This design was run with a modified .lib file in place of the original IHP SG13G2 PDK's. Gate delays, capacitances and power were changed (see the excerpt below), so these are not the results of the original IHP SG13G2. The PDK's .lef, .gds and wire RC files are unchanged.

<file path="config.mk">
export PLATFORM = ihp-sg13g2
export DESIGN_NAME = clk_div_bank
export DESIGN_NICKNAME = d
export VERILOG_FILES = /design/src/rtl/clk_div_pkg.sv /design/src/rtl/clk_div_chan.sv /design/src/rtl/clk_div_bank.sv
export SDC_FILE = /design/constraint.sdc
export NUM_CORES = 1
export LEC_CHECK = 0
export ABC_AREA = 1
export BUFFER_PORTS_ARGS = -buffer_cell sg13g2_buf_4
export CORE_MARGIN = 24
export CORE_UTILIZATION = 45
export DETAILED_ROUTE_END_ITERATION = 16
export LIB_FILES = /design/modified/sg13g2_stdcell_typ_1p20V_25C.lib
export SYNTH_ARGS = -nofsm -noshare
export SYNTH_HDL_FRONTEND = slang
export SYNTH_SLANG_ARGS = --single-unit
</file>
<file path="constraint.sdc">
create_clock -name CLK -period 2.8 [get_ports CLK]
set_input_delay 0.28 -clock CLK [delete_from_list [all_inputs] [get_ports CLK]]
set_output_delay 0.28 -clock CLK [all_outputs]
set_load 0.03 [all_outputs]
</file>
<file path="src/rtl/clk_div_pkg.sv">
// Shared types and constants for the clk_div_bank clock-enable generator.
package clk_div_pkg;

  localparam int unsigned DefCntW = 20;
  localparam logic [DefCntW-1:0] DefDiv = 20'h3D090;

  // Channel state is held at a fixed maximum width; narrower builds leave upper bits at zero.
  localparam int unsigned MaxCntW = 32;

  typedef struct packed {
    logic [MaxCntW-1:0] cnt;
    logic [MaxCntW-1:0] div;
    logic [MaxCntW-1:0] pend_div;
    logic               pend_v;
  } chan_state_t;

  function automatic int unsigned idx_w(input int unsigned n);
    return (n > 1) ? $clog2(n) : 1;
  endfunction

endpackage

</file>
<file path="src/rtl/clk_div_chan.sv">
// One divider channel: counter, live/pending divisor, registered tick and clk_out.
// CLKDIV_SYNC_EN enables the sync realign input; otherwise sync_i is ignored.
module clk_div_chan
  import clk_div_pkg::*;
#(
  parameter int unsigned        CNT_W       = DefCntW,
  parameter logic [CNT_W-1:0]   DEFAULT_DIV = CNT_W'(DefDiv)
) (
  input  logic             clk_i,
  input  logic             reset_i,
  input  logic             en_i,
  input  logic             wr_i,
  input  logic [CNT_W-1:0] wr_div_i,
  input  logic             sync_i,
  output logic             tick_o,
  output logic             clk_out_o
);

  chan_state_t        st_q, st_d;
  logic               tick_q, tick_d;
  logic               clk_out_q, clk_out_d;
  logic [MaxCntW-1:0] pend_div_eff, new_div;
  logic               pend_v_eff;
  logic               restart;

`ifdef CLKDIV_SYNC_EN
  assign restart = sync_i | ~en_i;
`else
  logic unused_sync;
  assign unused_sync = sync_i;
  assign restart     = ~en_i;
`endif

  always_comb begin
    st_d      = st_q;
    tick_d    = 1'b0;
    clk_out_d = clk_out_q;

    // A write in this cycle counts as pending so a coincident reload picks it up.
    pend_div_eff  = wr_i ? MaxCntW'(wr_div_i) : st_q.pend_div;
    pend_v_eff    = wr_i | st_q.pend_v;
    new_div       = pend_v_eff ? pend_div_eff : st_q.div;
    st_d.pend_div = pend_div_eff;
    st_d.pend_v   = pend_v_eff;

    if (restart) begin
      st_d.cnt    = '0;
      st_d.div    = new_div;
      st_d.pend_v = 1'b0;
      clk_out_d   = 1'b0;
    end else if (st_q.cnt == st_q.div) begin
      st_d.cnt    = '0;
      st_d.div    = new_div;
      st_d.pend_v = 1'b0;
      tick_d      = 1'b1;
      clk_out_d   = ~clk_out_q;
    end else begin
      st_d.cnt    = st_q.cnt + MaxCntW'(1);
    end
  end

  always_ff @(posedge clk_i) begin
    if (reset_i) begin
      st_q      <= '{cnt: '0, div: MaxCntW'(DEFAULT_DIV), pend_div: '0, pend_v: 1'b0};
      tick_q    <= 1'b0;
      clk_out_q <= 1'b0;
    end else begin
      st_q      <= st_d;
      tick_q    <= tick_d;
      clk_out_q <= clk_out_d;
    end
  end

  assign tick_o    = tick_q;
  assign clk_out_o = clk_out_q;

endmodule

</file>
<file path="src/rtl/clk_div_bank.sv">
// Multi-channel clock-enable generator: decodes divisor writes and fans out to channels.
// CLKDIV_SYNC_EN enables the sync input that realigns all channels.
module clk_div_bank
  import clk_div_pkg::*;
#(
  parameter int unsigned      NUM_CH      = 4,
  parameter int unsigned      CNT_W       = DefCntW,
  parameter logic [CNT_W-1:0] DEFAULT_DIV = CNT_W'(DefDiv)
) (
  input  logic                      CLK,
  input  logic                      reset,
  input  logic [NUM_CH-1:0]         ch_en,
  input  logic                      wr_en,
  input  logic [idx_w(NUM_CH)-1:0]  wr_ch,
  input  logic [CNT_W-1:0]          wr_div,
  input  logic                      sync,
  output logic [NUM_CH-1:0]         tick,
  output logic [NUM_CH-1:0]         clk_out
);

  localparam int unsigned IdxW = idx_w(NUM_CH);

  logic [NUM_CH-1:0] wr_sel;

  // Out-of-range indices match no channel and are dropped.
  always_comb begin
    wr_sel = '0;
    for (int i = 0; i < NUM_CH; i++) begin
      wr_sel[i] = wr_en && (wr_ch == IdxW'(i));
    end
  end

  for (genvar g = 0; g < NUM_CH; g++) begin : g_chan
    clk_div_chan #(
      .CNT_W       (CNT_W),
      .DEFAULT_DIV (DEFAULT_DIV)
    ) u_chan (
      .clk_i     (CLK),
      .reset_i   (reset),
      .en_i      (ch_en[g]),
      .wr_i      (wr_sel[g]),
      .wr_div_i  (wr_div),
      .sync_i    (sync),
      .tick_o    (tick[g]),
      .clk_out_o (clk_out[g])
    );
  end

endmodule
</file>
<file path="ihp-sg13g2_excerpts/config.mk">
# Excerpt of ihp-sg13g2/config.mk
# The design's config.mk overrides what is set with ?=.
export DONT_USE_CELLS += \
sg13g2_lgcp_1 \
sg13g2_sighold \
sg13g2_slgcp_1 \
sg13g2_dfrbp_2
export CORE_MARGIN ?= 17.5
export PLACE_DENSITY ?= 0.65
export MIN_ROUTING_LAYER    ?= Metal2
export MAX_ROUTING_LAYER    ?= Metal5
</file>
<file path="ihp-sg13g2_excerpts/tech.lef">
# Excerpt of ihp-sg13g2/lef/sg13g2_tech.lef
LAYER Metal1
  TYPE ROUTING ;
  DIRECTION HORIZONTAL ;
  PITCH 0.42 ;
  WIDTH 0.16 ;
END Metal1
LAYER Metal2
  TYPE ROUTING ;
  DIRECTION VERTICAL ;
  PITCH 0.48 ;
  WIDTH 0.20 ;
END Metal2
LAYER Metal3
  TYPE ROUTING ;
  DIRECTION HORIZONTAL ;
  PITCH 0.42 ;
  WIDTH 0.20 ;
END Metal3
LAYER Metal4
  TYPE ROUTING ;
  DIRECTION VERTICAL ;
  PITCH 0.48 ;
  WIDTH 0.20 ;
END Metal4
LAYER Metal5
  TYPE ROUTING ;
  DIRECTION HORIZONTAL ;
  PITCH 0.42 ;
  WIDTH 0.20 ;
END Metal5
# Excerpt of ihp-sg13g2/lef/sg13g2_stdcell.lef
SITE CoreSite
  CLASS CORE ;
  SIZE 0.48 BY 3.78 ;
END CoreSite
</file>
<file path="ihp-sg13g2_excerpts/setRC.tcl">
# Excerpt of ihp-sg13g2/setRC.tcl
# Resistance in kohm and capacitance in pF, per um of wire. Final timing uses extracted values instead.
set_layer_rc -layer Metal2 -resistance 2.53519E-03 -capacitance 1.69121E-04
set_layer_rc -layer Metal3 -resistance 1.54329E-03 -capacitance 1.82832E-04
set_layer_rc -layer Metal4 -resistance 6.31424E-04 -capacitance 1.66454E-04
set_layer_rc -layer Metal5 -resistance 6.84051E-04 -capacitance 8.57431E-05
set_wire_rc -signal -resistance 2.07259E-03 -capacitance 1.73072E-04
set_wire_rc -clock -resistance 2.48603E-03 -capacitance 1.44812E-04
</file>
<file path="ihp-sg13g2_excerpts/modified/cells.lib">
/* modified .lib: these are not the original PDK's values */
/* Excerpt of the modified library that the flow read. It holds, for a selection of cell families,
   the type with the most total area after synthesis (run 1). It also covers part of the worst setup
   path after synthesis (run 1). Delay tables are given for some arcs of that path, cut to the rows
   and columns near its slews and loads. Where several tables fit an arc's edges, the slowest sets
   its delay; tables that set no delay on this path are left out. The other tables are samples, cut
   to their first index points. Everything else is left out. */
/* /design/modified/sg13g2_stdcell_typ_1p20V_25C.lib (modified) */
library (sg13g2_stdcell_typ_1p20V_25C) {
  delay_model : table_lookup;
  capacitive_load_unit (1,pf);
  leakage_power_unit : "1pW";
  time_unit : "1ns";
  voltage_unit : "1V";
  nom_voltage : 1.2;
  power_lut_template (POWER_7x7ds1) {
    variable_1 : input_transition_time;
    variable_2 : total_output_net_capacitance;
  }
  lu_table_template (TIMING_DELAY_7x7ds1) {
    variable_1 : input_net_transition;
    variable_2 : total_output_net_capacitance;
  }
  power_lut_template (passive_POWER_7x1ds1) {
    variable_1 : input_transition_time;
  }
  cell (sg13g2_a21oi_1) {
    area : 9.072;
    cell_leakage_power : 97.3055;
    pin (Y) {
      direction : "output";
      function : "!((A1*A2)+B1)";
      timing () {
        related_pin : "A1";
        timing_sense : negative_unate;
        timing_type : combinational;
        cell_rise (TIMING_DELAY_7x7ds1) {
          index_1 ("0.0186, 0.0966, 0.174");
          index_2 ("0.001, 0.0234, 0.039");
          values ( \
            "0.0450338, 0.171555, 0.257987", \
            "0.0697419, 0.202716, 0.289554", \
            "0.0832671, 0.228914, 0.316858" \
          );
        }
      }
      internal_power () {
        related_pin : "B1";
        rise_power (POWER_7x7ds1) {
          index_1 ("0.0186, 0.0966, 0.174");
          index_2 ("0.001, 0.0234");
          values ( \
            "0.00403475, 0.00483976", \
            "0.0039278, 0.00439202", \
            "0.00420486, 0.00425429" \
          );
        }
      }
    }
    pin (A1) {
      direction : "input";
      capacitance : 0.00259197;
      rise_capacitance : 0.00256789;
      fall_capacitance : 0.00261605;
    }
    pin (A2) {
      direction : "input";
      capacitance : 0.00262256;
      rise_capacitance : 0.00266241;
      fall_capacitance : 0.00258272;
    }
    pin (B1) {
      direction : "input";
      capacitance : 0.00247533;
      rise_capacitance : 0.00253597;
      fall_capacitance : 0.0024147;
    }
  }
  cell (sg13g2_and3_1) {
    area : 12.7008;
    cell_leakage_power : 167.195;
    pin (X) {
      direction : "output";
      function : "(A*B*C)";
      timing () {
        related_pin : "A";
        timing_sense : positive_unate;
        timing_type : combinational;
        cell_rise (TIMING_DELAY_7x7ds1) {
          index_1 ("0.0186, 0.0966");
          index_2 ("0.001, 0.0234, 0.039");
          values ( \
            "0.0899004, 0.165508, 0.209471", \
            "0.1217, 0.197818, 0.242069" \
          );
        }
      }
    }
    pin (A) {
      direction : "input";
      capacitance : 0.00281465;
      rise_capacitance : 0.00280675;
      fall_capacitance : 0.00282254;
    }
    pin (B) {
      direction : "input";
      capacitance : 0.002791;
      rise_capacitance : 0.00283775;
      fall_capacitance : 0.00274424;
    }
    pin (C) {
      direction : "input";
      capacitance : 0.00279995;
      rise_capacitance : 0.00286004;
      fall_capacitance : 0.00273987;
    }
  }
  cell (sg13g2_buf_1) {
    area : 7.2576;
    cell_leakage_power : 99.2853;
    pin (X) {
      direction : "output";
      function : "A";
    }
    pin (A) {
      direction : "input";
      capacitance : 0.00226339;
      rise_capacitance : 0.00229273;
      fall_capacitance : 0.00223405;
    }
  }
  cell (sg13g2_buf_8) {
    area : 23.5872;
    pin (X) {
      direction : "output";
      function : "A";
      timing () {
        related_pin : "A";
        timing_sense : positive_unate;
        timing_type : combinational;
        cell_rise (TIMING_DELAY_7x7ds1) {
          index_1 ("0.0186, 0.0966");
          index_2 ("0.001, 0.1872");
          values ( \
            "0.0553117, 0.127424", \
            "0.0927417, 0.166018" \
          );
        }
      }
    }
    pin (A) {
      direction : "input";
      capacitance : 0.00856578;
      rise_capacitance : 0.00870885;
      fall_capacitance : 0.00842272;
    }
  }
  cell (sg13g2_dfrbpq_1) {
    area : 48.9888;
    cell_leakage_power : 668.776;
    pin (Q) {
      direction : "output";
      function : "IQ";
      timing () {
        related_pin : "CLK";
        timing_sense : non_unate;
        timing_type : rising_edge;
        cell_rise (TIMING_DELAY_7x7ds1) {
          index_1 ("0.0186, 0.0966, 0.174");
          index_2 ("0.001, 0.0234");
          values ( \
            "0.10004, 0.141796", \
            "0.124085, 0.166209", \
            "0.140513, 0.18256" \
          );
        }
      }
    }
    pin (CLK) {
      direction : "input";
      capacitance : 0.00249271;
      rise_capacitance : 0.00267242;
      fall_capacitance : 0.00228306;
      internal_power () {
        rise_power (passive_POWER_7x1ds1) {
          index_1 ("0.0186, 0.0966");
          values ( \
            "0.0166807, 0.0160974" \
          );
        }
      }
    }
    pin (D) {
      direction : "input";
      capacitance : 0.00127766;
      rise_capacitance : 0.00126858;
      fall_capacitance : 0.00128675;
    }
    pin (RESET_B) {
      direction : "input";
      capacitance : 0.00457799;
      rise_capacitance : 0.00458693;
      fall_capacitance : 0.00457054;
    }
    ff (IQ,IQN) {
      clear : "RESET_B'";
      clocked_on : "CLK";
      next_state : "D";
    }
  }
  cell (sg13g2_inv_1) {
    area : 5.4432;
    cell_leakage_power : 65.5233;
    pin (Y) {
      direction : "output";
      function : "!(A)";
      timing () {
        related_pin : "A";
        timing_sense : negative_unate;
        timing_type : combinational;
        cell_rise (TIMING_DELAY_7x7ds1) {
          index_1 ("0.0186, 0.0966");
          index_2 ("0.001, 0.0234, 0.039");
          values ( \
            "0.0166574, 0.0687665, 0.103791", \
            "0.0322651, 0.103177, 0.139597" \
          );
        }
      }
    }
    pin (A) {
      direction : "input";
      capacitance : 0.00286745;
      rise_capacitance : 0.0029192;
      fall_capacitance : 0.00281571;
    }
  }
  cell (sg13g2_nand2_1) {
    area : 7.2576;
    cell_leakage_power : 102.369;
    pin (Y) {
      direction : "output";
      function : "!(A*B)";
    }
    pin (A) {
      direction : "input";
      capacitance : 0.00317452;
      rise_capacitance : 0.0032204;
      fall_capacitance : 0.00312864;
    }
    pin (B) {
      direction : "input";
      capacitance : 0.00327593;
      rise_capacitance : 0.00340563;
      fall_capacitance : 0.00314622;
    }
  }
  cell (sg13g2_nand3_1) {
    area : 9.072;
    pin (Y) {
      direction : "output";
      function : "!(A*B*C)";
      timing () {
        related_pin : "B";
        timing_sense : negative_unate;
        timing_type : combinational;
        cell_fall (TIMING_DELAY_7x7ds1) {
          index_1 ("0.0186, 0.0966");
          index_2 ("0.001, 0.0234");
          values ( \
            "0.0511822, 0.181097", \
            "0.0761289, 0.214142" \
          );
        }
      }
    }
    pin (A) {
      direction : "input";
      capacitance : 0.00316775;
      rise_capacitance : 0.00320731;
      fall_capacitance : 0.00312818;
    }
    pin (B) {
      direction : "input";
      capacitance : 0.00331044;
      rise_capacitance : 0.0034264;
      fall_capacitance : 0.00319448;
    }
    pin (C) {
      direction : "input";
      capacitance : 0.00327709;
      rise_capacitance : 0.00341028;
      fall_capacitance : 0.0031439;
    }
  }
  cell (sg13g2_nor2_1) {
    area : 7.2576;
    cell_leakage_power : 103.654;
    pin (Y) {
      direction : "output";
      function : "!(A+B)";
      internal_power () {
        related_pin : "B";
        rise_power (POWER_7x7ds1) {
          index_1 ("0.0186, 0.0966, 0.174");
          index_2 ("0.001, 0.0234");
          values ( \
            "0.0023832, 0.00282896", \
            "0.0022942, 0.00255872", \
            "0.00245861, 0.00253512" \
          );
        }
      }
    }
    pin (A) {
      direction : "input";
      capacitance : 0.0031319;
      rise_capacitance : 0.00310255;
      fall_capacitance : 0.00316126;
    }
    pin (B) {
      direction : "input";
      capacitance : 0.00300663;
      rise_capacitance : 0.00308255;
      fall_capacitance : 0.0029307;
    }
  }
  cell (sg13g2_nor2b_2) {
    area : 12.7008;
    pin (Y) {
      direction : "output";
      function : "!(A+!B_N)";
      timing () {
        related_pin : "A";
        timing_sense : negative_unate;
        timing_type : combinational;
        cell_rise (TIMING_DELAY_7x7ds1) {
          index_1 ("0.0186, 0.0966, 0.174");
          index_2 ("0.001, 0.0468");
          values ( \
            "0.0304147, 0.165249", \
            "0.0507922, 0.200221", \
            "0.0610862, 0.233464" \
          );
        }
      }
    }
    pin (A) {
      direction : "input";
      capacitance : 0.0058418;
      rise_capacitance : 0.00600282;
      fall_capacitance : 0.00568079;
    }
    pin (B_N) {
      direction : "input";
      capacitance : 0.00276088;
      rise_capacitance : 0.00280677;
      fall_capacitance : 0.002715;
    }
  }
  cell (sg13g2_nor3_2) {
    area : 16.3296;
    pin (Y) {
      direction : "output";
      function : "!(A+B+C)";
      timing () {
        related_pin : "C";
        timing_sense : negative_unate;
        timing_type : combinational;
        cell_rise (TIMING_DELAY_7x7ds1) {
          index_1 ("0.0966, 0.174, 0.3294, 0.6408");
          index_2 ("0.001, 0.0468");
          values ( \
            "0.0688321, 0.280011", \
            "0.0829532, 0.310314", \
            "0.102354, 0.36908", \
            "0.130391, 0.465209" \
          );
        }
      }
    }
    pin (A) {
      direction : "input";
      capacitance : 0.00593248;
      rise_capacitance : 0.00586473;
      fall_capacitance : 0.00600023;
    }
    pin (B) {
      direction : "input";
      capacitance : 0.00592435;
      rise_capacitance : 0.00592265;
      fall_capacitance : 0.00592604;
    }
    pin (C) {
      direction : "input";
      capacitance : 0.00573901;
      rise_capacitance : 0.00591544;
      fall_capacitance : 0.00556256;
    }
  }
  cell (sg13g2_o21ai_1) {
    area : 9.072;
    cell_leakage_power : 189.96;
    pin (Y) {
      direction : "output";
      function : "!((A1+A2)*B1)";
      timing () {
        related_pin : "A1";
        timing_sense : negative_unate;
        timing_type : combinational;
        cell_rise (TIMING_DELAY_7x7ds1) {
          index_1 ("0.0186, 0.0966");
          index_2 ("0.001, 0.0234, 0.039");
          values ( \
            "0.0601573, 0.201264, 0.297886", \
            "0.0858135, 0.230429, 0.327305" \
          );
        }
      }
    }
    pin (A1) {
      direction : "input";
      capacitance : 0.00323669;
      rise_capacitance : 0.00332561;
      fall_capacitance : 0.00314776;
    }
    pin (A2) {
      direction : "input";
      capacitance : 0.00320698;
      rise_capacitance : 0.00338644;
      fall_capacitance : 0.00302751;
    }
    pin (B1) {
      direction : "input";
      capacitance : 0.00308124;
      rise_capacitance : 0.00316764;
      fall_capacitance : 0.00299485;
    }
  }
  cell (sg13g2_tiehi) {
    area : 7.2576;
    cell_leakage_power : 92.3251;
    pin (L_HI) {
      direction : "output";
      function : "1";
    }
  }
  cell (sg13g2_xnor2_1) {
    area : 14.5152;
    pin (Y) {
      direction : "output";
      function : "!(A^B)";
      timing () {
        related_pin : "B";
        timing_sense : positive_unate;
        timing_type : combinational;
        when : "A";
        cell_fall (TIMING_DELAY_7x7ds1) {
          index_1 ("0.0966, 0.174");
          index_2 ("0.001, 0.0234");
          values ( \
            "0.0706914, 0.134382", \
            "0.0848286, 0.149306" \
          );
        }
      }
    }
    pin (A) {
      direction : "input";
      capacitance : 0.00646506;
      rise_capacitance : 0.00650323;
      fall_capacitance : 0.00642689;
    }
    pin (B) {
      direction : "input";
      capacitance : 0.00585156;
      rise_capacitance : 0.00587605;
      fall_capacitance : 0.00582706;
    }
  }
  cell (sg13g2_xor2_1) {
    area : 14.5152;
    cell_leakage_power : 195.906;
    pin (X) {
      direction : "output";
      function : "(A^B)";
    }
    pin (A) {
      direction : "input";
      capacitance : 0.00660706;
      rise_capacitance : 0.0066857;
      fall_capacitance : 0.00652841;
    }
    pin (B) {
      direction : "input";
      capacitance : 0.00590595;
      rise_capacitance : 0.00599929;
      fall_capacitance : 0.00581262;
    }
  }
}
</file>
Results with the modified .lib:
# The excerpt's cells in the synthesized netlist (run 1)
# synth_cell_usage
lib_cell,n,area_um2
dfrbpq_1,396,19399.6
nor2_1,387,2808.7
a21oi_1,173,1569.5
o21ai_1,150,1360.8
xor2_1,75,1088.6
inv_1,193,1050.5
buf_1,104,754.8
nand2_1,104,754.8
and3_1,50,635.0
xnor2_1,38,551.6
nor3_2,15,244.9
nand3_1,8,72.6
nor2b_2,2,25.4
buf_8,1,23.6
tiehi,1,7.3
types not in the excerpt (13),247,2463.3
total,1944,32810.9

# Worst setup path after synthesis (run 1), arc by arc
# No wires, ideal clock.
# synth_path_start
path_type,reg-to-reg
launch_clock_arrival_ns,0.0000
# synth_arcs
lib_cell,pins,edge_in_out,input_slew_ns,fanout,output_load_pF,cell_delay_ns,out_arrival_ns
dfrbpq_1,CLK to Q,rise to rise,0.0000,1,0.0087,0.1086,0.1086
buf_8,A to X,rise to rise,0.0299,6,0.0186,0.0676,0.1762
nand3_1,B to Y,rise to fall,0.0232,3,0.0113,0.1126,0.2889
nor3_2,C to Y,fall to rise,0.1139,4,0.0126,0.1262,0.4150
nand4_1,A to Y,rise to fall,0.1246,3,0.0113,0.1710,0.5860
nor3_2,C to Y,fall to rise,0.1620,4,0.0126,0.1375,0.7236
nand4_1,A to Y,rise to fall,0.1311,3,0.0113,0.1730,0.8966
nor3_2,C to Y,fall to rise,0.1629,4,0.0129,0.1394,1.0360
nand4_1,A to Y,rise to fall,0.1332,3,0.0113,0.1737,1.2097
nor3_2,C to Y,fall to rise,0.1632,4,0.0129,0.1395,1.3492
nand4_1,A to Y,rise to fall,0.1332,4,0.0168,0.2193,1.5685
nor3_2,C to Y,fall to rise,0.2150,4,0.0129,0.1497,1.7182
nand4_1,A to Y,rise to fall,0.1401,2,0.0090,0.1562,1.8744
xnor2_1,B to Y,fall to fall,0.1421,1,0.0057,0.0924,1.9668
nor2b_2,A to Y,fall to rise,0.0392,1,0.0013,0.0366,2.0034
# synth_capture
arrival_ns,2.0034
required_time_ns,2.7244
slack_ns,0.7210

Results with the modified .lib:
==> run summary, run 1 <==
The worst vdd rail ir drop came out at approximately 0.0057 V. The post-detailed-placement half-perimeter wirelength is between 40000 and 50000 um. The largest individual stage delay along the critical path comes from the cell sg13g2_nand4_1. The CTS sink count came out at a little under 400.

Net switching is approximately a tenth of the power. The inserted tap cell count is 0. The detailed router finished its first iteration with between 600 and 700 violations.

The peak fanout along the critical path is 5. Entering global routing, the biggest net connects 9 pins. The initial antenna violation count is 0. The instance area after placement is about 36000 um^2.

Setup repair after global routing left no endpoint under its margin. The startpoint kind of the worst setup timing path is a flip-flop. The number of max-cap violations is 0. Across every metal layer, demand over resource in global routing totals under 10%. The worst slew slack as a fraction of its limit is 84.0%. STA classifies the critical path endpoint as a flip-flop. The congestion estimate from routability-driven global placement came to ~0.46.

The clock power share came out at 31.7%. The diode insertion count for antenna repair came out at 0. Counting along the longest clock path gives a buffer depth of 3. Detailed routing placed a total of 1150 um of wire on Metal4. The data arrival at the endpoint of the critical path is 2730 ps. The warning count from the yosys run came out at 1.

Counting I/O delays and the setup requirement, the final critical path takes between 2000 and 2500 ps. The full die area is 101000 um^2. The clock latency on the worst-skew pair came out at 340 ps.

In this run, synthesis produced a sequential element count of 396. The Metal3 layer wire length in the routed design came out at 23100 um. TritonCTS built the clock tree. The required time at the endpoint of the critical path is between 3000 and 4000 ps.

The average footprint of a synthesized cell is ~17 um^2. The hold buffer count at CTS is 0. Combinational logic is responsible for about 2.7% of the overall power. The synthesized netlist occupies a cell area of ~33000 um^2. The number of endpoints with negative hold slack in the final report came out at 0. The number of instances in the synthesized netlist is 1944. The number of pins exceeding their max-slew limit in the final report came to 0. The die extent in y came out at roughly 320 um. The internal power summed over all cells is approximately 16 mW. Ranked by total cell area, the synthesized netlist is headed by sg13g2_dfrbpq_1, sg13g2_nor2_1, sg13g2_a21oi_1, sg13g2_o21ai_1, sg13g2_xor2_1.

The number of ports placed on the die boundary is 38. The worst setup skew after layout came out at ~10 ps. The switching power is 1.91 mW. After routing the design area is 39200 um^2. The first global-routing pass estimated between 80000 and 90000 um of wire. The design draws between 15 and 20 mW. The area fraction of the dominant cell type after synthesis is approximately three fifths. The via total after detailed routing is 13300.

The total wire length came out at roughly 54000 um. The critical path is of the flip-flop to flip-flop type. The ratio of cells with drive above 1 in the final layout is under 10%. The setup slack of the worst register-to-register path came out at 320 ps.

The total power divided by cell area came out at 457 nW/um^2. The via density per instance came out at about 5.4. The sequential share of power is ~66%.

The period utilization came out at approximately nine tenths. The fraction of the core area covered by cells at the end of the flow is between 50% and 60%. The detailed-router iteration count before antenna repair came out at 5. The count of instances resized after the clock tree is built came out at 0. The H-tree generated during clock tree synthesis spans 3 levels.

Dividing the detail-routed wire length by the instance count gives approximately 22 um. The initial utilization of the core area, before any placement, comes to around 46%. The highest metal layer carrying signal wires in the routed design is Metal4. The quantity of I/O buffers inserted on ports is 36. The floorplan core area is 71400 um^2.

The number of placement rows is 70. The sequential area share after synthesis came out at 59.1%. The largest total area in the synthesized netlist belongs to sg13g2_dfrbpq_1. The die span in x came out at between 300 and 400 um. The flow ran to the end, and the final reports show no timing, DRC or antenna violations.

The clock slew at the register clock pins of the worst setup and hold paths is roughly 30 ps. The remaining antenna violation count after routing came out at 0. In this run the static leakage power is around 3300 nW. The number of buffers added for setup after CTS is 0. The final sum of negative setup slack is 0 ps. The Metal2 layer wirelength in the final routing is 29800 um.

The area growth from synthesis to layout is 19.3%. The DRC violation count after routing is 0. The number of nets in the final layout came out at ~2500. The min-delay analysis places its worst path in the category primary input to flip-flop. The total CTS buffers is approximately 60. The number of distinct standard cells referenced by the synthesized netlist is 28. The highest attainable clock frequency is just over 0.4 GHz. The total global routing overflow is 0. The critical path goes through nand3_1 -> nor3_2 -> nand4_1 -> nor3_2 -> nand4_1 -> nor3_2 -> nand4_1 -> nor3_2 -> nand4_1 -> nor3_2 -> nand4_1 -> xnor2_1 -> nor2b_1. Clock tree synthesis selected as its root buffer the cell sg13g2_buf_8.

The max-fanout violation count is 0. The number of global-route vias before repair came out at 13900. Fill cells in the final layout number 3906.

The actual transition at the worst max-transition pin came out at between 400 and 500 ps. The final number of setup-violating endpoints came out at 0. The delay of the slowest cell on the worst path came out at approximately 270 ps.
==> stage by stage <==
step	std cells	hold slack (ps)	setup slack, ps
CTS	2468	98.2	310
detailed placement	2402	190	330
global placement	2402	186	429
finish	2469	130	323
floorplan	2339	174	721
global route	2469	100	7.36
==> cells in the mapped netlist <==
master	count
sg13g2_and4_1	1
sg13g2_nand3_1	8
sg13g2_nor4_2	3
sg13g2_a221oi_1	1
sg13g2_nor3_2	15
sg13g2_buf_1	104
sg13g2_nor2_2	3
sg13g2_o21ai_1	150
sg13g2_dfrbpq_1	396
sg13g2_nor2b_2	2
sg13g2_xnor2_1	38
sg13g2_xor2_1	75
sg13g2_buf_8	1
sg13g2_and2_1	37
sg13g2_nand2_2	3
sg13g2_nand2b_1	8
sg13g2_a22oi_1	18
sg13g2_nand2_1	104
sg13g2_a21o_1	8
sg13g2_inv_1	193
sg13g2_nor2_1	387
sg13g2_nand4_1	35
sg13g2_tiehi	1
sg13g2_nor3_1	93
sg13g2_nor2b_1	16
sg13g2_and3_1	50
sg13g2_a21oi_1	173
sg13g2_nor4_1	21
==> worst max-delay path: cells and delay by family (launching register included) <==
kind,cells,cell delay [ps]
xor+xnor,1,90
simple gates,12,2160
flops,1,150
==> placed cells by master, fill, tap and decap left out, types with 2 or more instances in the layout <==
cell             count
sg13g2_xnor2_1      38
sg13g2_nor3_1       93
sg13g2_dfrbpq_1    396
sg13g2_nand2b_1      8
sg13g2_and3_1       50
sg13g2_nand2_2       3
sg13g2_buf_4        37
sg13g2_nor2_2        3
sg13g2_nand3_1       8
sg13g2_nand4_1      35
sg13g2_nor2b_1      16
sg13g2_and2_1       37
sg13g2_a21o_1        8
sg13g2_nor4_1       21
sg13g2_nand2_1     104
sg13g2_buf_1       131
sg13g2_nor3_2       15
sg13g2_xor2_1       75
sg13g2_nor2_1      387
sg13g2_a22oi_1      18
sg13g2_tiehi       396
sg13g2_nor2b_2       2
sg13g2_o21ai_1     150
sg13g2_buf_16       56
sg13g2_buf_8         9
sg13g2_inv_1       193
sg13g2_nor4_2        3
sg13g2_a21oi_1     173
==> registers in the layout, indices dropped and copies added, names as in the netlist <==
| register | flops |
|---|---|
| g_chan.u_chan.st_q | 388 |
| g_chan.u_chan.tick_o | 4 |
| g_chan.u_chan.clk_out_o | 4 |
==> path summary, 6_finish.rpt <==
kind                               from                         end  cells past startpoint
min                            ch_en[0]     g_chan[0].u_chan.tick_o                      3
max reg2reg   g_chan[3].u_chan.st_q[65]   g_chan[3].u_chan.st_q[95]                     13
max           g_chan[3].u_chan.st_q[65]   g_chan[3].u_chan.st_q[95]                     13
min reg2reg  g_chan[0].u_chan.clk_out_o  g_chan[0].u_chan.clk_out_o                      1
==> final cells by class <==
| type | instances | area [um^2] | share of cell area, % |
|---|---|---|---|
| sequential | 396 | 19400 | 49.5 |
| multi-input combinational | 1249 | 11600 | 29.6 |
| tie | 396 | 2870 | 7.34 |
| clock buffer | 65 | 2750 | 7.03 |
| timing repair buffer | 169 | 1500 | 3.82 |
| inverter | 193 | 1050 | 2.68 |
| clock inverter | 1 | 10.9 | 0.0278 |
==> per-layer routing <==
layer,vias up,global-route usage (%)
Metal1,7308,-
Metal2,5784,17.5
Metal3,203,11.1
Metal4,0,0.0582
Metal5,-,0
==> kinds of logic after synthesis <==
logic type | synth area share [%]
DFF | 59.1
other | 0.0221
buffers and inverters | 5.57
AOI/OAI and AO/OA | 9.88
xor gates and xnor gates | 5.00
and+or+nand+nor | 20.4
==> power by group through the flow <==
stage | Combinational (mW) | Clock (mW) | Sequential, mW
after CTS | 0.470 | 5.73 | 11.8
after floorplan | 0.337 | 0 | 11.8
after global routing | 0.539 | 5.92 | 11.8
final | 0.477 | 5.68 | 11.8
after global placement | 0.462 | 0 | 11.9
after detailed placement | 0.467 | 0 | 11.9
Note: power is estimated with default switching activity, not from simulation.
==> run 2, diff against run 1 <==
--- a/config.mk
+++ b/config.mk
@@ -10,6 +10,8 @@
 export CORE_MARGIN = 24
 export CORE_UTILIZATION = 45
 export DETAILED_ROUTE_END_ITERATION = 16
+export GPL_TIMING_DRIVEN = 0
+export HOLD_SLACK_MARGIN = 0.02
 export LIB_FILES = /design/modified/sg13g2_stdcell_typ_1p20V_25C.lib
 export SYNTH_ARGS = -nofsm -noshare
 export SYNTH_HDL_FRONTEND = slang
==> constraint.sdc (replaced) <==
create_clock -name CLK -period 2.5 [get_ports CLK]
set_input_delay 0.25 -clock CLK [delete_from_list [all_inputs] [get_ports CLK]]
set_output_delay 0.25 -clock CLK [all_outputs]
set_load 0.03 [all_outputs]
Results with the modified .lib:
==> run summary, run 2 (synthesized netlist as in run 1, its figures left out) <==
The flow ran to the end, and the final reports show no timing, DRC or antenna violations. The via total after detailed routing came out at 14100 (+5.9%). The floorplan core area was 71400 um^2 (unchanged). The initial antenna violation count is 0 (unchanged). The placement-stage worst setup slack is -37.2 ps (-367 ps). The clock tree from TritonCTS is built.

The detailed-router iteration count before antenna repair is 7 (+2). The overall fraction of global-route tracks in use came out at 8.00% (+1.0 points). The shortest clock period the worst path allows after layout is 2450 ps (-24.5 ps). The fraction of power consumed by combinational cells is 2.9% (+0.2 points). The total power divided by cell area was 501 nW/um^2 (+9.6%). The total wire length is 63000 um (+16%). The instance area after placement is 36900 um^2 (+1.3%). The quantity of I/O buffers inserted on ports is 35 (-2.8%). The via density per instance is 5.42 (+0.61%). The sequential share of power is 65.5% (about the same). The hold buffer count at CTS is 0 (unchanged). The required time at the endpoint of the critical path is 2750 ps (-310 ps). The leading cell type in the layout, fill and taps excluded is sg13g2_tiehi.

The switching power came out at 2.18 mW (+14%). The starting DRC count in detailed routing was 700 (+10%). The fraction of the core area covered by cells at the end of the flow came out at 56.3% (+1.4 points). The worst vdd rail ir drop came out at 0.00583 V (+1.5%). The internal power summed over all cells came out at 17.9 mW (+12%).

The register name with the most flops is g_chan.u_chan.st_q. The remaining antenna violation count after routing is 0 (unchanged). The worst slew slack as a fraction of its limit is 85.5% (+1.5 points). The filler cell count in the final layout is 3853 (-1.4%). The worst setup skew after layout is 11.4 ps (+1.30 ps). The number of placement rows was 70 (unchanged).

The total global routing overflow is 0 (unchanged). The worst hold path begins at ch_en[3]. The actual transition at the worst max-transition pin is 363 ps (-37.3 ps).

The area growth from synthesis to layout is 22.4%. The final standard cell count with taps included and fillers excluded came out at 2599 (+5.3%). The clock tree buffer depth is 3 (unchanged). The critical path is of the flip-flop to flip-flop type.

The post-route cell area is 40200 um^2 (+2.5%). In the layout the commonest cells are sg13g2_tiehi, sg13g2_dfrbpq_1, sg13g2_nor2_1. The root buffer cell chosen for the clock tree is sg13g2_buf_8. The clock slew at the register clock pins of the worst setup and hold paths is 30 ps (about the same). The diode insertion count for antenna repair is 0 (unchanged).

The inserted tap cell count came out at 0 (unchanged). The weighted congestion reported at the end of routability-driven placement is 0.464 (+0.13%). The Metal4 track utilization from global routing was 0.0457% (-0.012 points).

The full die area is 101000 um^2 (unchanged). The minimum setup slack in the final design came out at 47.3 ps (-275 ps). The post-detailed-placement half-perimeter wirelength is 49000 um (+17%). Metal2 is the most crowded layer.

The final number of setup-violating endpoints came out at 0 (unchanged). The period utilization is 98.1% (+9.6 points). STA classifies the critical path endpoint as a flip-flop.

The number of nets in the final layout came out at 2624 (+5.2%). The startpoint kind of the worst setup timing path is a flip-flop. The die extent in y is 318 um (unchanged). The peak fanout along the critical path is 5 (unchanged). The starting utilization of the core area is 46.0% (unchanged).

The source of the worst register-to-register timing path is g_chan[3].u_chan.st_q[66]. The CTS sink count came out at 396 (unchanged). The critical path starts at g_chan[3].u_chan.st_q[66].

The overall power after layout is 20.1 mW (+12%). The number of max-cap violations came to 0 (unchanged). The ratio of cells with drive above 1 in the final layout is 5.50% (+0.24 points). Setup repair after global routing could not meet its margin everywhere. The DRC violation count after routing is 0 (unchanged). The final sum of negative setup slack is 0 ps (unchanged). The post-route worst hold slack came out at 96.4 ps (-34.1 ps). The number of global-route vias before repair came to 14200 (+2.6%).

The number of ports placed on the die boundary is 38 (unchanged). The detailed-route wire length per cell came out at 24.2 um (+11%). The depth of the CTS H-tree came to 3 (unchanged).

The total CTS buffers came out at 59 (unchanged). The number of endpoints with negative hold slack in the final report is 0 (unchanged). The pin count of the biggest net entering global routing is 9 (unchanged). The max-fanout violation count is 0 (unchanged). The clock power share is 31.6% (about the same).

The cell count after placement is 2466 (+2.7%). The Metal2 track utilization from global routing came out at 20.1% (+2.6 points). The clock latency on the worst-skew pair is 340 ps (about the same). The number of flip-flops under the largest register name came out at 388 (unchanged). The static leakage is 3220 nW (-2.7%). The path class of the lowest-slack min-delay path is primary input to flip-flop. The number of pins exceeding their max-slew limit in the final report was 0 (unchanged). The die span in x was 318 um (unchanged). The data arrival at the endpoint of the critical path is 2700 ps (-30 ps).

The wire length of the first global-routing pass is 96000 um (+10%). The fraction of Metal3 tracks used by global routing is 12.6% (+1.5 points). The highest attainable clock frequency came out at 0.408 GHz (+1.0%). The proportion of total power due to net switching is 10.9% (+0.20 points).
[run 2: final timing paths]
check	endpoint	slack [ps]	cells past startpoint
worst max-delay path	g_chan[3].u_chan.st_q[79]	50	25
worst min-delay path	g_chan[3].u_chan.tick_o	100	3
worst max register to register	g_chan[3].u_chan.st_q[79]	50	25
worst min register to register	g_chan[2].u_chan.clk_out_o	190	1
[run 2: what timing repair did]
| item | CTS | global route |
|---|---|---|
| pin swaps | 2 | 31 |
| gates resized for setup | 0 | 9 |
| setup buffers | 3 | 64 |
| setup endpoints to repair | 3 | 25 |
[run 2: power by group through the flow]
stage	combinational (mW)	clock [mW]	sequential, mW
global route	0.655	6.63	13.2
global placement	0.526	0	13.3
CTS	0.577	6.41	13.2
detailed placement	0.574	0	13.3
floorplan	0.377	0	13.3
finish	0.585	6.37	13.2
[run 2: critical path, cell delays in order (launching register included)]
cell and delay (ps):
sg13g2_dfrbpq_2 140, sg13g2_nand3_1 140, sg13g2_nor3_2 160, sg13g2_nand4_1 120, sg13g2_buf_2 110, sg13g2_nor3_2 140, sg13g2_nand4_1 170, sg13g2_buf_1 100
sg13g2_buf_1 70, sg13g2_buf_1 70, sg13g2_buf_1 70, sg13g2_buf_1 60, sg13g2_buf_1 70, sg13g2_buf_1 70, sg13g2_buf_1 60, sg13g2_buf_1 70
sg13g2_buf_1 70, sg13g2_buf_1 70, sg13g2_buf_1 70, sg13g2_buf_1 80, sg13g2_buf_1 70, sg13g2_buf_1 70, sg13g2_buf_1 80, sg13g2_nor2_1 90
sg13g2_nor2_1 50, sg13g2_nor3_1 90
[run 2: metal layers]
metal,up-vias,wire length [um]
Metal2,6235,34700
Metal1,7578,-
Metal4,2,1780
Metal5,-,2
Metal3,266,26500
[run 2: cell type report]
class,count,area (um^2),share of cell area [%]
plain buffers,105,778,1.94
repair buffers,194,1680,4.18
clock inverters,1,10.9,0.0271
clock buffers,65,2750,6.86
multi-input cells,1249,11600,28.9
tie cells,396,2870,7.16
flip-flops and latches,396,19400,48.3
inverters,193,1050,2.62
==> run 3, diff against run 2 <==
--- a/config.mk
+++ b/config.mk
@@ -13,6 +13,7 @@
 export GPL_TIMING_DRIVEN = 0
 export HOLD_SLACK_MARGIN = 0.02
 export LIB_FILES = /design/modified/sg13g2_stdcell_typ_1p20V_25C.lib
+export SETUP_SLACK_MARGIN = 0.15
 export SYNTH_ARGS = -nofsm -noshare
 export SYNTH_HDL_FRONTEND = slang
 export SYNTH_SLANG_ARGS = --single-unit
Results with the modified .lib:
==> run summary, run 3 (synthesized netlist as in run 1, its figures left out) <==
The number of placement rows came out at 70 (unchanged). The starting DRC count in detailed routing came out at 686 (-2.0%). The DRC violation count after routing is 0 (unchanged). The length in cells of the worst reg-to-reg path came out at 25 (unchanged).

The total global routing overflow came out at 0 (unchanged). The number of pins exceeding their max-slew limit in the final report came out at 0 (unchanged). The number of cells on the worst hold path came out at 3 (unchanged). The number of nets in the final layout came out at 2655 (+1.2%). The full die area is 101000 um^2 (unchanged). The static leakage came out at 3180 nW (-1.1%). TritonCTS built the clock tree. The total power divided by cell area came out at 498 nW/um^2 (-0.73%). The max-fanout violation count came to 0 (unchanged). The highest attainable clock frequency was 0.407 GHz (-0.16%).

The area growth from synthesis to layout is 23.3%. The number of max-cap violations came out at 0 (unchanged). The worst hold path terminates at g_chan[3].u_chan.tick_o. Setup repair after global routing could not meet its margin everywhere.

Leaving out fill and tap cells, the most frequent cells in the layout are sg13g2_tiehi, sg13g2_dfrbpq_1, sg13g2_nor2_1. The data arrival at the endpoint of the critical path is 2720 ps (+20 ps). The register name with the most flops is g_chan.u_chan.st_q. The worst vdd rail ir drop came out at 0.00581 V (-0.41%). The depth of the CTS H-tree came out at 3 (unchanged). The worst slew slack as a fraction of its limit is 85.5% (about the same).

The tightest min-delay check is of the primary input to flip-flop type. The number of flip-flops under the largest register name is 388 (unchanged). The clock slew at the register clock pins of the worst setup and hold paths came to 30 ps (about the same). Leaving out fill and tap cells, the most frequent cell in the layout is sg13g2_tiehi. The detailed-router iteration count before antenna repair came out at 5 (-2). The worst setup path is launched from a flip-flop. The die extent in y came to 318 um (unchanged). The CTS sink count came out at 396 (unchanged). The total wire length is 63700 um (+1.1%).

The detailed-route wire length per cell came to 24.2 um (about the same). The required time at the endpoint of the critical path is 2760 ps (about the same). The total CTS buffers came out at 59 (unchanged). The number of endpoints with negative hold slack in the final report came to 0 (unchanged). The die span in x is 318 um (unchanged).

The hold buffer count at CTS came to 0 (unchanged). The weighted congestion reported at the end of routability-driven placement came out at 0.464 (unchanged). The inserted tap cell count is 0 (unchanged). The diode insertion count for antenna repair came to 0 (unchanged). The fraction of the core area covered by cells at the end of the flow came out at 56.7% (+0.43 points).

The peak fanout along the critical path is 4 (-1). The pin count of the biggest net entering global routing is 9 (unchanged). The final sum of negative setup slack is 0 ps (unchanged). The number of ports placed on the die boundary came out at 38 (unchanged). The worst reg2reg path endpoint is g_chan[3].u_chan.st_q[78]. The via total after detailed routing came out at 14200 (+0.63%).

The clock tree buffer depth was 3 (unchanged). The shortest clock period the worst path allows after layout came to 2460 ps (+3.81 ps). The final number of setup-violating endpoints is 0 (unchanged). The worst setup path is captured at a flip-flop. The via density per instance was 5.39 (-0.55%).

The ratio of cells with drive above 1 in the final layout came out at 6.35% (+0.85 points). The actual transition at the worst max-transition pin came out at 365 ps (+1.25 ps). The filler cell count in the final layout came out at 3856 (+0.078%). The remaining antenna violation count after routing is 0 (unchanged).

The worst setup path is of the flip-flop to flip-flop kind. The worst setup skew after layout came to 8.66 ps (-2.77 ps). The initial antenna violation count was 0 (unchanged). The floorplan core area came out at 71400 um^2 (unchanged).

The number of global-route vias before repair came out at 14300 (+0.31%). The worst register-to-register path begins at g_chan[3].u_chan.st_q[66]. The quantity of I/O buffers inserted on ports is 35 (unchanged). The wire length of the first global-routing pass is 96300 um (+0.32%). The post-detailed-placement half-perimeter wirelength came to 49000 um (unchanged). The clock latency on the worst-skew pair came out at 340 ps (about the same). The period utilization came out at 98.3% (+0.15 points).

The flow ran to the end, and the final reports show no timing, DRC or antenna violations. The root buffer cell is sg13g2_buf_8. The launch instance of the worst min-delay path is ch_en[3]. The overall fraction of global-route tracks in use is 8.03% (+0.027 points).

The setup slack of the worst register-to-register path is 40 ps (about the same). The starting utilization of the core area was 46.0% (unchanged).
## run 3: cell types whose count changed in the layout (fill, tap and decap cells not counted), sizes merged
cell and change:
buf +31
## run 3: worst max path at each step
stage	startpoint	end	slack, ps	cells past startpoint
floorplan	g_chan[0].u_chan.st_q[65]	g_chan[0].u_chan.st_q[95]	420	14
global placement	g_chan[0].u_chan.st_q[65]	g_chan[0].u_chan.st_q[95]	60	14
detailed placement	g_chan[0].u_chan.st_q[65]	g_chan[0].u_chan.st_q[95]	-40	14
CTS	g_chan[0].u_chan.st_q[65]	g_chan[0].u_chan.st_q[95]	170	16
global route	g_chan[3].u_chan.st_q[67]	g_chan[3].u_chan.st_q[78]	-120	25
finish	g_chan[3].u_chan.st_q[66]	g_chan[3].u_chan.st_q[78]	40	25
## run 3: where the power goes
group	switching, mW	internal (mW)	total [mW]
registers	0.0479	13.1	13.2
logic	0.352	0.238	0.590
clock network	1.79	4.58	6.37
## run 3: layout make-up
cell class	count	area, um^2	area share, %
Clock buffer	65	2750	6.80
Clock inverter	1	10.9	0.0269
Sequential cell	396	19400	48.0
Multi-Input combinational cell	1249	11700	28.9
Inverter	193	1050	2.60
Buffer	105	778	1.92
Timing Repair Buffer	225	1900	4.70
Tie cell	396	2870	7.10
## run 3: through the flow
stage | power [mW] | hold WS (ps) | setup slack, ps | instances | area (um^2)
after detailed placement | 13.9 | 185 | -37.2 | 2466 | 36900
after CTS | 20.2 | 67.4 | 170 | 2545 | 39700
final | 20.1 | 95.7 | 43.5 | 2630 | 40500
after global routing | 20.5 | 61.7 | -125 | 2630 | 40500
after global placement | 13.8 | 181 | 56.8 | 2374 | 36200
after floorplan | 13.6 | 174 | 421 | 2339 | 35700
## run 3: worst max-delay path, cell delays in order (launching register included)
cell	delay (ps)
sg13g2_dfrbpq_2	120
sg13g2_nand3_1	130
sg13g2_nor3_2	160
sg13g2_nand4_1	120
sg13g2_buf_2	120
sg13g2_nor3_2	150
sg13g2_nand4_1	200
sg13g2_buf_1	110
sg13g2_buf_1	70
sg13g2_buf_1	70
sg13g2_buf_1	80
sg13g2_buf_1	70
sg13g2_buf_1	70
sg13g2_buf_1	70
sg13g2_buf_1	60
sg13g2_buf_1	60
sg13g2_buf_1	70
sg13g2_buf_1	70
sg13g2_buf_1	60
sg13g2_buf_1	80
sg13g2_buf_1	70
sg13g2_buf_1	60
sg13g2_buf_2	80
sg13g2_nor2_2	80
sg13g2_buf_1	110
sg13g2_nor3_2	40
## run 3: metal layers
| layer | GRT usage [%] | up-vias | wire, um |
|---|---|---|---|
| Metal5 | 0 | - | 0 |
| Metal4 | 0.0457 | 0 | 2330 |
| Metal3 | 12.6 | 310 | 26600 |
| Metal2 | 20.2 | 6222 | 34800 |
| Metal1 | - | 7638 | - |
## run 3: repair_timing
item | CTS | global route
hold endpoints to repair | 0 | 0
cloned | 0 | 0
resized for setup | 2 | 32
endpoints found under the setup margin | 12 | 27
pin swaps | 11 | 49
setup buffers | 13 | 85
